==> config.mk <==
export PLATFORM = asap7
export DESIGN_NAME = rf_writeback_ctrl_flat
export DESIGN_NICKNAME = d
export VERILOG_FILES = /design/src/rtl/rf_writeback_ctrl_if.sv /design/src/rtl/rf_writeback_ctrl.sv /design/src/flat_wrapper.sv
export SDC_FILE = /design/constraint.sdc
export NUM_CORES = 1
export LEC_CHECK = 0
export CAP_MARGIN = 20
export CORE_MARGIN = 3
export CORE_UTILIZATION = 64
export CORNER = TC
export DETAILED_ROUTE_END_ITERATION = 8
export DONT_BUFFER_PORTS = 1
export PLACE_DENSITY = 0.89
export SLEW_MARGIN = 10
export SYNTH_ARGS = -nofsm -noshare
export SYNTH_HDL_FRONTEND = slang
export SYNTH_SLANG_ARGS = --single-unit
==> constraint.sdc <==
# times in ps, capacitances in fF
create_clock -name clk -period 445 [get_ports clk]
set_clock_uncertainty 5 [all_clocks]
set_input_delay 89 -clock clk [delete_from_list [all_inputs] [get_ports clk]]
set_output_delay 89 -clock clk [all_outputs]
set_load 2 [all_outputs]
==> src/rtl/rf_writeback_ctrl_if.sv <==
// Handshake and write-port bundle for the register-file writeback controller.
// master drives the request side (pipeline/testbench); slave is the controller.
interface rf_writeback_ctrl_if;
    logic        alu_valid;
    logic [4:0]  alu_rd;
    logic [31:0] alu_data;
    logic        alu_ready;
    logic        ld_issue_valid;
    logic [4:0]  ld_issue_rd;
    logic        ld_issue_ready;
    logic        ld_resp_valid;
    logic [31:0] ld_resp_data;
    logic [4:0]  rs1_addr;
    logic [4:0]  rs2_addr;
    logic        hazard;
    logic        rf_we;
    logic [4:0]  rf_waddr;
    logic [31:0] rf_wdata;
    logic        resp_err;

    modport master (
        output alu_valid, alu_rd, alu_data, ld_issue_valid, ld_issue_rd,
               ld_resp_valid, ld_resp_data, rs1_addr, rs2_addr,
        input  alu_ready, ld_issue_ready, hazard, rf_we, rf_waddr, rf_wdata, resp_err
    );

    modport slave (
        input  alu_valid, alu_rd, alu_data, ld_issue_valid, ld_issue_rd,
               ld_resp_valid, ld_resp_data, rs1_addr, rs2_addr,
        output alu_ready, ld_issue_ready, hazard, rf_we, rf_waddr, rf_wdata, resp_err
    );
endinterface

==> src/rtl/rf_writeback_ctrl.sv <==
// Register-file write-port arbiter: merges ALU results with in-order load responses,
// tracks outstanding load destinations in a busy scoreboard and flags decode hazards.
module rf_writeback_ctrl #(
    parameter int unsigned LD_DEPTH = 4
) (
    input logic               clk,
    input logic               rst_n,
    rf_writeback_ctrl_if.slave bus
);
    localparam int unsigned PtrW = (LD_DEPTH > 1) ? $clog2(LD_DEPTH) : 1;
    localparam int unsigned CntW = PtrW + 1;

    logic [31:0]     busy_q, busy_d;
    logic [4:0]      pend_q [LD_DEPTH];
    logic [PtrW-1:0] wr_ptr_q, rd_ptr_q;
    logic [CntW-1:0] count_q, count_d;
    logic            rf_we_q;
    logic [4:0]      rf_waddr_q;
    logic [31:0]     rf_wdata_q;
    logic            resp_err_q;

    logic            issue_acc, resp_acc, alu_acc;
    logic [4:0]      head_rd;

    assign head_rd = pend_q[rd_ptr_q];

    // Readiness uses the pre-pop count and busy bits, so a same-cycle pop never frees a slot.
    assign bus.ld_issue_ready = (count_q < CntW'(LD_DEPTH)) &&
                                ((bus.ld_issue_rd == 5'd0) || !busy_q[bus.ld_issue_rd]);
    assign issue_acc = bus.ld_issue_valid && bus.ld_issue_ready;
    assign resp_acc  = bus.ld_resp_valid && (count_q != '0);

    assign bus.alu_ready = !resp_acc && ((bus.alu_rd == 5'd0) || !busy_q[bus.alu_rd]);
    assign alu_acc       = bus.alu_valid && bus.alu_ready;

    assign bus.hazard = ((bus.rs1_addr != 5'd0) && busy_q[bus.rs1_addr]) ||
                        ((bus.rs2_addr != 5'd0) && busy_q[bus.rs2_addr]);

    assign bus.rf_we    = rf_we_q;
    assign bus.rf_waddr = rf_waddr_q;
    assign bus.rf_wdata = rf_wdata_q;
    assign bus.resp_err = resp_err_q;

    always_comb begin
        busy_d = busy_q;
        if (resp_acc) begin
            busy_d[head_rd] = 1'b0;
        end
        if (issue_acc && (bus.ld_issue_rd != 5'd0)) begin
            busy_d[bus.ld_issue_rd] = 1'b1;
        end
        busy_d[0] = 1'b0;
        count_d = count_q + CntW'(issue_acc) - CntW'(resp_acc);
    end

    always_ff @(posedge clk) begin
        if (issue_acc) begin
            pend_q[wr_ptr_q] <= bus.ld_issue_rd;
        end
    end

    always_ff @(posedge clk or negedge rst_n) begin
        if (!rst_n) begin
            busy_q     <= '0;
            wr_ptr_q   <= '0;
            rd_ptr_q   <= '0;
            count_q    <= '0;
            rf_we_q    <= 1'b0;
            rf_waddr_q <= 5'd0;
            rf_wdata_q <= 32'd0;
            resp_err_q <= 1'b0;
        end else begin
            busy_q  <= busy_d;
            count_q <= count_d;
            if (issue_acc) begin
                wr_ptr_q <= wr_ptr_q + 1'b1;
            end
            if (resp_acc) begin
                rd_ptr_q <= rd_ptr_q + 1'b1;
            end
            if (bus.ld_resp_valid && (count_q == '0)) begin
                resp_err_q <= 1'b1;
            end
            if (resp_acc) begin
                rf_we_q    <= (head_rd != 5'd0);
                rf_waddr_q <= head_rd;
                rf_wdata_q <= bus.ld_resp_data;
            end else if (alu_acc) begin
                rf_we_q    <= (bus.alu_rd != 5'd0);
                rf_waddr_q <= bus.alu_rd;
                rf_wdata_q <= bus.alu_data;
            end else begin
                rf_we_q <= 1'b0;
            end
        end
    end
endmodule

==> src/flat_wrapper.sv <==
// flat-port wrapper written by rule: the top's interface ports become plain ports
module rf_writeback_ctrl_flat 
#(
    parameter int unsigned LD_DEPTH = 4
)
  (clk, rst_n, bus_alu_valid, bus_alu_rd, bus_alu_data, bus_ld_issue_valid, bus_ld_issue_rd, bus_ld_resp_valid, bus_ld_resp_data, bus_rs1_addr, bus_rs2_addr, bus_alu_ready, bus_ld_issue_ready, bus_hazard, bus_rf_we, bus_rf_waddr, bus_rf_wdata, bus_resp_err);
  rf_writeback_ctrl_if bus_i ();
  input logic clk;
  input logic rst_n;
  input wire logic [$bits(bus_i.alu_valid)-1:0] bus_alu_valid;
  input wire logic [$bits(bus_i.alu_rd)-1:0] bus_alu_rd;
  input wire logic [$bits(bus_i.alu_data)-1:0] bus_alu_data;
  input wire logic [$bits(bus_i.ld_issue_valid)-1:0] bus_ld_issue_valid;
  input wire logic [$bits(bus_i.ld_issue_rd)-1:0] bus_ld_issue_rd;
  input wire logic [$bits(bus_i.ld_resp_valid)-1:0] bus_ld_resp_valid;
  input wire logic [$bits(bus_i.ld_resp_data)-1:0] bus_ld_resp_data;
  input wire logic [$bits(bus_i.rs1_addr)-1:0] bus_rs1_addr;
  input wire logic [$bits(bus_i.rs2_addr)-1:0] bus_rs2_addr;
  output wire logic [$bits(bus_i.alu_ready)-1:0] bus_alu_ready;
  output wire logic [$bits(bus_i.ld_issue_ready)-1:0] bus_ld_issue_ready;
  output wire logic [$bits(bus_i.hazard)-1:0] bus_hazard;
  output wire logic [$bits(bus_i.rf_we)-1:0] bus_rf_we;
  output wire logic [$bits(bus_i.rf_waddr)-1:0] bus_rf_waddr;
  output wire logic [$bits(bus_i.rf_wdata)-1:0] bus_rf_wdata;
  output wire logic [$bits(bus_i.resp_err)-1:0] bus_resp_err;
  assign bus_i.alu_valid = bus_alu_valid;
  assign bus_i.alu_rd = bus_alu_rd;
  assign bus_i.alu_data = bus_alu_data;
  assign bus_i.ld_issue_valid = bus_ld_issue_valid;
  assign bus_i.ld_issue_rd = bus_ld_issue_rd;
  assign bus_i.ld_resp_valid = bus_ld_resp_valid;
  assign bus_i.ld_resp_data = bus_ld_resp_data;
  assign bus_i.rs1_addr = bus_rs1_addr;
  assign bus_i.rs2_addr = bus_rs2_addr;
  assign bus_alu_ready = bus_i.alu_ready;
  assign bus_ld_issue_ready = bus_i.ld_issue_ready;
  assign bus_hazard = bus_i.hazard;
  assign bus_rf_we = bus_i.rf_we;
  assign bus_rf_waddr = bus_i.rf_waddr;
  assign bus_rf_wdata = bus_i.rf_wdata;
  assign bus_resp_err = bus_i.resp_err;
  rf_writeback_ctrl #(.LD_DEPTH(LD_DEPTH)) u_core (.clk(clk), .rst_n(rst_n), .bus(bus_i));
endmodule
==> summary.md, run 1 <==
| Metric | Value |
|---|---|
| Outcome | finished clean |
| RD Place Congestion | around 0.62 |
| Overall routing resource usage | 0.09148 |
| Final min period | 434.8 ps |
| Worst R2R Start | u_core.busy_q[31] |
| Vias/cell | approximately 8.8 |
| Post-synthesis sequential area ratio | 0.3351 |
| Register share of total power | 0.357 |
| Avg Synthesized Cell Area | around 0.12 um2 |
| Port buffer count | 0 |
| H-tree Lvls | 3 |
| CP Launch Point | u_core.busy_q[30] |
| Vias in the first global route | 7357 |
| Startpoint Class | flip-flop |
| First-pass GRT wire length | a little over 4000 um |
| Pin count of the biggest net entering global routing | just under 80 |
| Worst path max stage delay | between 90 and 100 ps |
| Fin nets | slightly below 1k |
| Fraction of layout cells with a size suffix above 1 | 0.2525 |
| Number of CTS-inserted buffers | 9 |
| Post-Synthesis Cells | 848 |
| DIE AREA | around 350 um2 |
| Max-cap violations | 0 |
| Fin crit share | 0.9770 |
| Area of the mapped netlist | ~100 um2 |
| Synth area leader | DFFASRHQNx1 |
| Worst vdd ir | between 4 and 5 mV |
| Ant diodes | 0 |
| Psw | around 650 uW |
| Int Pwr | 849.5 uW |
| Hold crit path type | primary input to asynchronous set/reset pin |
| CTS tree | built |
| Via Count | roughly 8.7k |
| Most common cell in the netlist | AO21x1 |
| Clock power frac | 0.100 |
| P&R area growth vs syn | 5.342% |
| Setup TNS | 0 ps |
| Crit end category | output port |
| Initial Utilization | 0.6604 |
| Post-synthesis async set-or-reset flop share | 0.7938 |
| RSZ-0062 raised after global routing | false |
| Post-DRT Antenna Nets | 0 |
| Worst path cell trace | NAND2x1, OA211x2, OR3x1, OA211x2, OR3x1, AO22x1 |
| Final core occ | 0.6957 |
| Final hold vios | 0 |
| Row Count | 46 |
| Max Clock Freq | between 2 and 2.5 GHz |
| Combinational share of power | 0.543 |
| Synth cell count leaders | 120 x AO21x1, 110 x INVx1, 89 x OA211x2 |
| Required @ worst endpoint | 351 ps |
| DRC | 0 |
| Storage cell area | 35.02 um2 |
| Kind of critical path | flip-flop to output port |
| CORE AREA | about 160 um2 |
| Setup violations, final | 0 |
| Crit Path Max Fanout | 5 |
| Average wire per cell in the routed design | around 2.8 um |
| WP data arrival | ~340 ps |
| Clock slew at reported path FFs | 31 ps |
| Register bit total from synthesis | 97 |
| Iter 0 DRT Violations | ~360 |
| Slew @ Worst Pin | 142.6 ps |
| Net Sw Frac | 0.4317 |
| Max-slew violations | 0 |
| PD cells | about 14000 nW/um2 |
| Clock Path Buffers | 2 |
| Clk sinks | just under 100 |
| Die Span Y | between 15 and 20 um |
| Top Ports | ~130 |
| Area contributors post-synth | DFFASRHQNx1 28%, AO21x1 10%, OA211x2 9.9% |
| DR pass1 iterations | 5 |
| Clk Latency, worst-skew pair | between 60 and 70 ps |
| Multi-input logic area | roughly 59 um2 |
| Slew HR | 0.5543 |
| Post-synth cell types | 37 |
| Root buf cell | BUFx4 |
| Final WL | 2811 um |
| Crit path max-delay cell type | DFFASRHQNx1 |
| Layout fillers | roughly 800 |
| Top_reg_cell synth | DFFASRHQNx1 |
| Grt ovf | 0 |
| DP HPWL | approximately 2100 um |
| Synth Warn # | 1 |
| Yosys top cell area share | 0.2793 |
| Die width | around 19 um |
| Leakage | a little over 70 nW |
==> logic make-up (layout without fill, tap and decap cells) <==
logic type	after synthesis	after routing	synth area share
compound gates	336	336	0.3549
xor+xnor	5	5	0.007672
other cells	1	77	0.0004185
simple gates	223	223	0.1974
flops	97	97	0.3351
buf+inv	184	159	0.1014
fa+ha+maj	2	2	0.003208
==> sequential cells by signal (all words and copies together) (netlist names) <==
signal and count:
u_core.bus.resp_err 1, u_core.bus.rf_waddr 5, u_core.bus.rf_wdata 32, u_core.bus.rf_we 1, u_core.busy_q 31, u_core.count_q 3, u_core.pend_q 20, u_core.rd_ptr_q 2
u_core.wr_ptr_q 2
==> path summary, 6_finish.rpt <==
check / slack (ps) / end / cells after the start
max in group asynchronous: 368 / u_core.busy_q[19] / 1
min in group clk: 28 / u_core.busy_q[9] / 2
max: 10 / bus_hazard / 6
min reg2reg: 47 / u_core.pend_q[1][4] / 1
min: 15 / u_core.bus.rf_wdata[9] / 1
max reg2reg: 65 / u_core.bus.rf_wdata[5] / 9
==> critical path, delay by kind of cell, from the launching register on <==
family | cells | cell delay, ps
flip-flops | 1 | 91
AND/OR/NAND/NOR | 3 | 74
AO/OA/AOI/OAI | 3 | 107
==> layout by cell type (no fill, tap or decap), drive strengths merged, types with 3 or more instances in the layout <==
master | netlist | routed
INV | 111 | 115
NOR2 | 15 | 15
OR5 | 25 | 25
OR4 | 5 | 5
AND3 | 27 | 27
AND5 | 5 | 5
NAND2 | 70 | 70
AOI211 | 3 | 3
AND2 | 17 | 17
OR2 | 33 | 33
AOI221 | 5 | 5
DFFHQN | 20 | 20
XNOR2 | 4 | 4
OAI21 | 26 | 26
OR3 | 23 | 23
OA21 | 31 | 31
AOI21 | 4 | 4
BUF | 73 | 41
AO21 | 120 | 120
AO32 | 15 | 15
AO221 | 40 | 40
OA211 | 89 | 89
DFFASRHQN | 77 | 77
CKINVDC | 0 | 3
TIEHI | 1 | 77
==> metrics by stage <==
stage          instances  instance area [um2]  total power [mW]  setup WS [ps]  hold WS, ps
2_1_floorplan        924                107.8             1.229          36.35        45.89
3_3_place_gp         958                106.2             1.308          60.55        48.04
3_5_place_dp         958                106.2             1.317          59.83        48.01
4_1_cts              975                108.7             1.462          5.033        23.73
5_1_grt              991                110.1             1.541          2.494        9.400
6_report             991                110.1             1.495          10.23        15.45
==> routing by layer <==
| layer | routed length (um) | part of all wire | up-vias | track usage |
|---|---|---|---|---|
| M1 | - | - | 3082 | - |
| M2 | 845 | 0.30 | 4551 | 0.2033 |
| M3 | 1216 | 0.43 | 975 | 0.1646 |
| M4 | 574 | 0.20 | 117 | 0.04645 |
| M5 | 174 | 0.062 | 2 | 0.03532 |
| M6 | 0 | 0 | 0 | 0 |
| M7 | 0 | 0 | - | 0 |
==> power groups by stage <==
stage / combinational [mW] / sequential, mW / clock [mW]
after floorplan: 0.710 / 0.519 / 0
after detailed placement: 0.768 / 0.548 / 0
final: 0.812 / 0.534 / 0.149
after global routing: 0.845 / 0.540 / 0.157
after global placement: 0.760 / 0.547 / 0
after CTS: 0.775 / 0.538 / 0.149
==> timing repair <==
action	4_1_cts	5_1_grt
endpoints found under the setup margin	0	2
setup buffers	0	16
hold endpoints to repair	77	0
hold buffers	1	0
==> final cells by class <==
type,count,share of cell area
tie cells,77,0.03059
repair buffers,32,0.02728
multi-input cells,566,0.5346
flip-flops and latches,97,0.3181
clock inverters,7,0.01245
well taps,92,0.02436
inverters,111,0.04436
clock buffers,9,0.008342
Note: power is estimated with default switching activity, not from simulation.
==> inputs of run 2 (changes only) <==
REMOVE_ABC_BUFFERS = 1   (was not set)
SLEW_MARGIN = 40   (was 10)
==> run 2 against run 1 <==
Critical path depth did not move; setup slack improved by 4.3 ps; sequential cell count did not move.
==> summary.md, run 2 (synthesis gave the netlist of run 1 again) <==
| Metric | Value |
|---|---|
| Outcome | finished clean |
| Cell Count, Final, Fillers Out | 973 (-1.8%) |
| Via Count | 8640 (-1.0%) |
| Final min period | 430.4 ps (-4.336 ps) |
| Die width | 18.78 um (unchanged) |
| Final WL | 2795 um (-0.57%) |
| Clock Path Buffers | 2 (unchanged) |
| Max-slew violations | 0 (unchanged) |
| H-tree Lvls | 3 (unchanged) |
| Required @ worst endpoint | 351 ps (about the same) |
| Int Pwr | 832.5 uW (-2.0%) |
| Max Clock Freq | 2.323 GHz (+1.0%) |
| Fin nets | 966 (-1.8%) |
| Net Sw Frac | 0.4324 (+0.0007869) |
| Final core occ | 0.6829 (-0.01271) |
| First-pass GRT wire length | 4094 um (+0.39%) |
| Fin Hold WS | 11.21 ps (-4.235 ps) |
| Iter 0 DRT Violations | 366 (+2.2%) |
| Max-cap violations | 0 (unchanged) |
| CORE AREA | 158.3 um2 (unchanged) |
| Fraction of layout cells with a size suffix above 1 | 0.2372 (-0.01527) |
| Setup TNS | 0 ps (unchanged) |
| Worst vdd ir | 3.727 mV (-20%) |
| Initial Utilization | 0.6604 (unchanged) |
| Hold crit path type | primary input to asynchronous set/reset pin |
| Crit path max-delay cell type | DFFASRHQNx1 |
| Crit Path Max Fanout | 5 (unchanged) |
| Dpl ws | 59.44 ps (-0.3873 ps) |
| M4 wire length | 583 um (+1.6%) |
| Average wire per cell in the routed design | 2.873 um (+1.3%) |
| GRT M3 Usage | 0.1644 (-0.0002556) |
| Clock power frac | 0.103 (+0.003) |
| Most Used Layer, Global Route | M2 |
| RSZ-0062 raised after global routing | false |
| Number of CTS-inserted buffers | 9 (unchanged) |
| Row Count | 46 (unchanged) |
| Placed Cells incl. Taps | 956 (-0.21%) |
| DRC | 0 (unchanged) |
| Setup violations, final | 0 (unchanged) |
| Clk sinks | 97 (unchanged) |
| P&R area growth vs syn | 3.417% |
| Overall routing resource usage | 0.09158 (+0.0001028) |
| M2 GRT Util | 0.2109 (+0.007533) |
| Pin count of the biggest net entering global routing | 78 (unchanged) |
| Grt ovf | 0 (unchanged) |
| PD cells | 13570 nW/um2 (about the same) |
| M2 Wirelength | 855 um (+1.2%) |
| Crit end category | output port |
| Combinational share of power | 0.531 (-0.012) |
| Kind of critical path | flip-flop to output port |
| Die Span Y | 18.78 um (unchanged) |
| Clk Latency, worst-skew pair | 69 ps (about the same) |
| Worst path cell trace | NAND2x1, OA211x2, OR3x1, OA211x2, OR3x1, AO22x1 |
| Post-DRT Antenna Nets | 0 (unchanged) |
| Port buffer count | 0 (unchanged) |
| DIE AREA | 352.7 um2 (unchanged) |
| Fin crit share | 0.9673 (-0.009743) |
| DP HPWL | 2077 um (about the same) |
| Slew @ Worst Pin | 177.4 ps (+34.77 ps) |
| CTS tree | built |
| Register share of total power | 0.367 (+0.010) |
| Slew HR | 0.4457 (-0.1087) |
| Layout fillers | 840 (+4.5%) |
| DR WL M3 | 1196 um (-1.6%) |
| Vias in the first global route | 7214 (-1.9%) |
| RD Place Congestion | 0.6377 (+3.0%) |
| Worst path max stage delay | 88 ps (-3 ps) |
| Root buf cell | BUFx4 |
| Commonest non-fill, non-tap cell in the layout | AO21x1 |
| Leakage | 69.48 nW (-3.5%) |
| M4 Use GR | 0.04086 (-0.005597) |
| Commonest non-fill, non-tap cells in the layout | 120 x AO21x1, 109 x INVx1, 89 x OA211x2 |
| Vias/cell | 8.880 (+0.83%) |
| Final hold vios | 0 (unchanged) |
| Clock slew at reported path FFs | 31 ps (about the same) |
| Ant diodes | 0 (unchanged) |
| Max reg flops | 32 (unchanged) |
| Startpoint Class | flip-flop |
| WP data arrival | 336 ps (-4 ps) |
| Final worst slack | 14.57 ps (+4.336 ps) |
| Top Ports | 131 (unchanged) |
| DR pass1 iterations | 5 (unchanged) |
| Psw | 634.4 uW (-1.7%) |
-- run 2: area by class of cell --
class	instances	area, um2	share of cell area
Sequential cell	97	35.02	0.3240
Tie cell	77	3.368	0.03116
Clock inverter	6	0.8165	0.007553
Multi-Input combinational cell	566	58.86	0.5445
Tap cell	92	2.683	0.02482
Timing Repair Buffer	14	1.371	0.01268
Inverter	111	4.884	0.04518
Clock buffer	10	1.094	0.01012
-- run 2: per-stage QoR --
step	power, mW	instance area, um2
global route	1.514	108.1
floorplan	1.187	102.1
finish	1.467	108.1
CTS	1.457	108.1
global placement	1.297	106.0
detailed placement	1.310	106.0
-- run 2: what timing repair did --
action | CTS | global route
endpoints found under the setup margin | 0 | 0
endpoints found under the hold margin | 77 | 0
setup buffers | 0 | 0
hold buffers | 1 | 0
-- run 2: metal layers --
metal,share of wire,vias up
M2,0.31,4496
M4,0.21,96
M6,0,0
M1,-,3046
M7,0,-
M5,0.057,4
M3,0.43,998
-- run 2: worst max-delay path, delay by kind of cell (launching register included) --
kind	cells	cell delay, ps
AO/OA/AOI/OAI	3	106
AND/OR/NAND/NOR	3	73
flip-flops	1	88
-- run 2: worst paths after layout --
kind	slack (ps)	start	end	depth (start not counted)
max	15	u_core.busy_q[30]	bus_hazard	6
min	11	rst_n	u_core.busy_q[11]	1
max reg2reg	58	u_core.busy_q[31]	u_core.bus.rf_wdata[14]	8
min reg2reg	48	u_core.pend_q[1][3]	u_core.pend_q[1][3]	1
max in group asynchronous	359	rst_n	u_core.bus.rf_wdata[21]	1
min in group clk	30	bus_ld_issue_rd[3]	u_core.busy_q[6]	2
-- run 2: power by group through the flow --
| stage | clock [mW] | combinational (mW) | sequential (mW) |
|---|---|---|---|
| after floorplan | 0 | 0.651 | 0.536 |
| final | 0.151 | 0.779 | 0.538 |
| after CTS | 0.150 | 0.772 | 0.535 |
| after global placement | 0 | 0.756 | 0.542 |
| after global routing | 0.159 | 0.813 | 0.542 |
| after detailed placement | 0 | 0.765 | 0.545 |
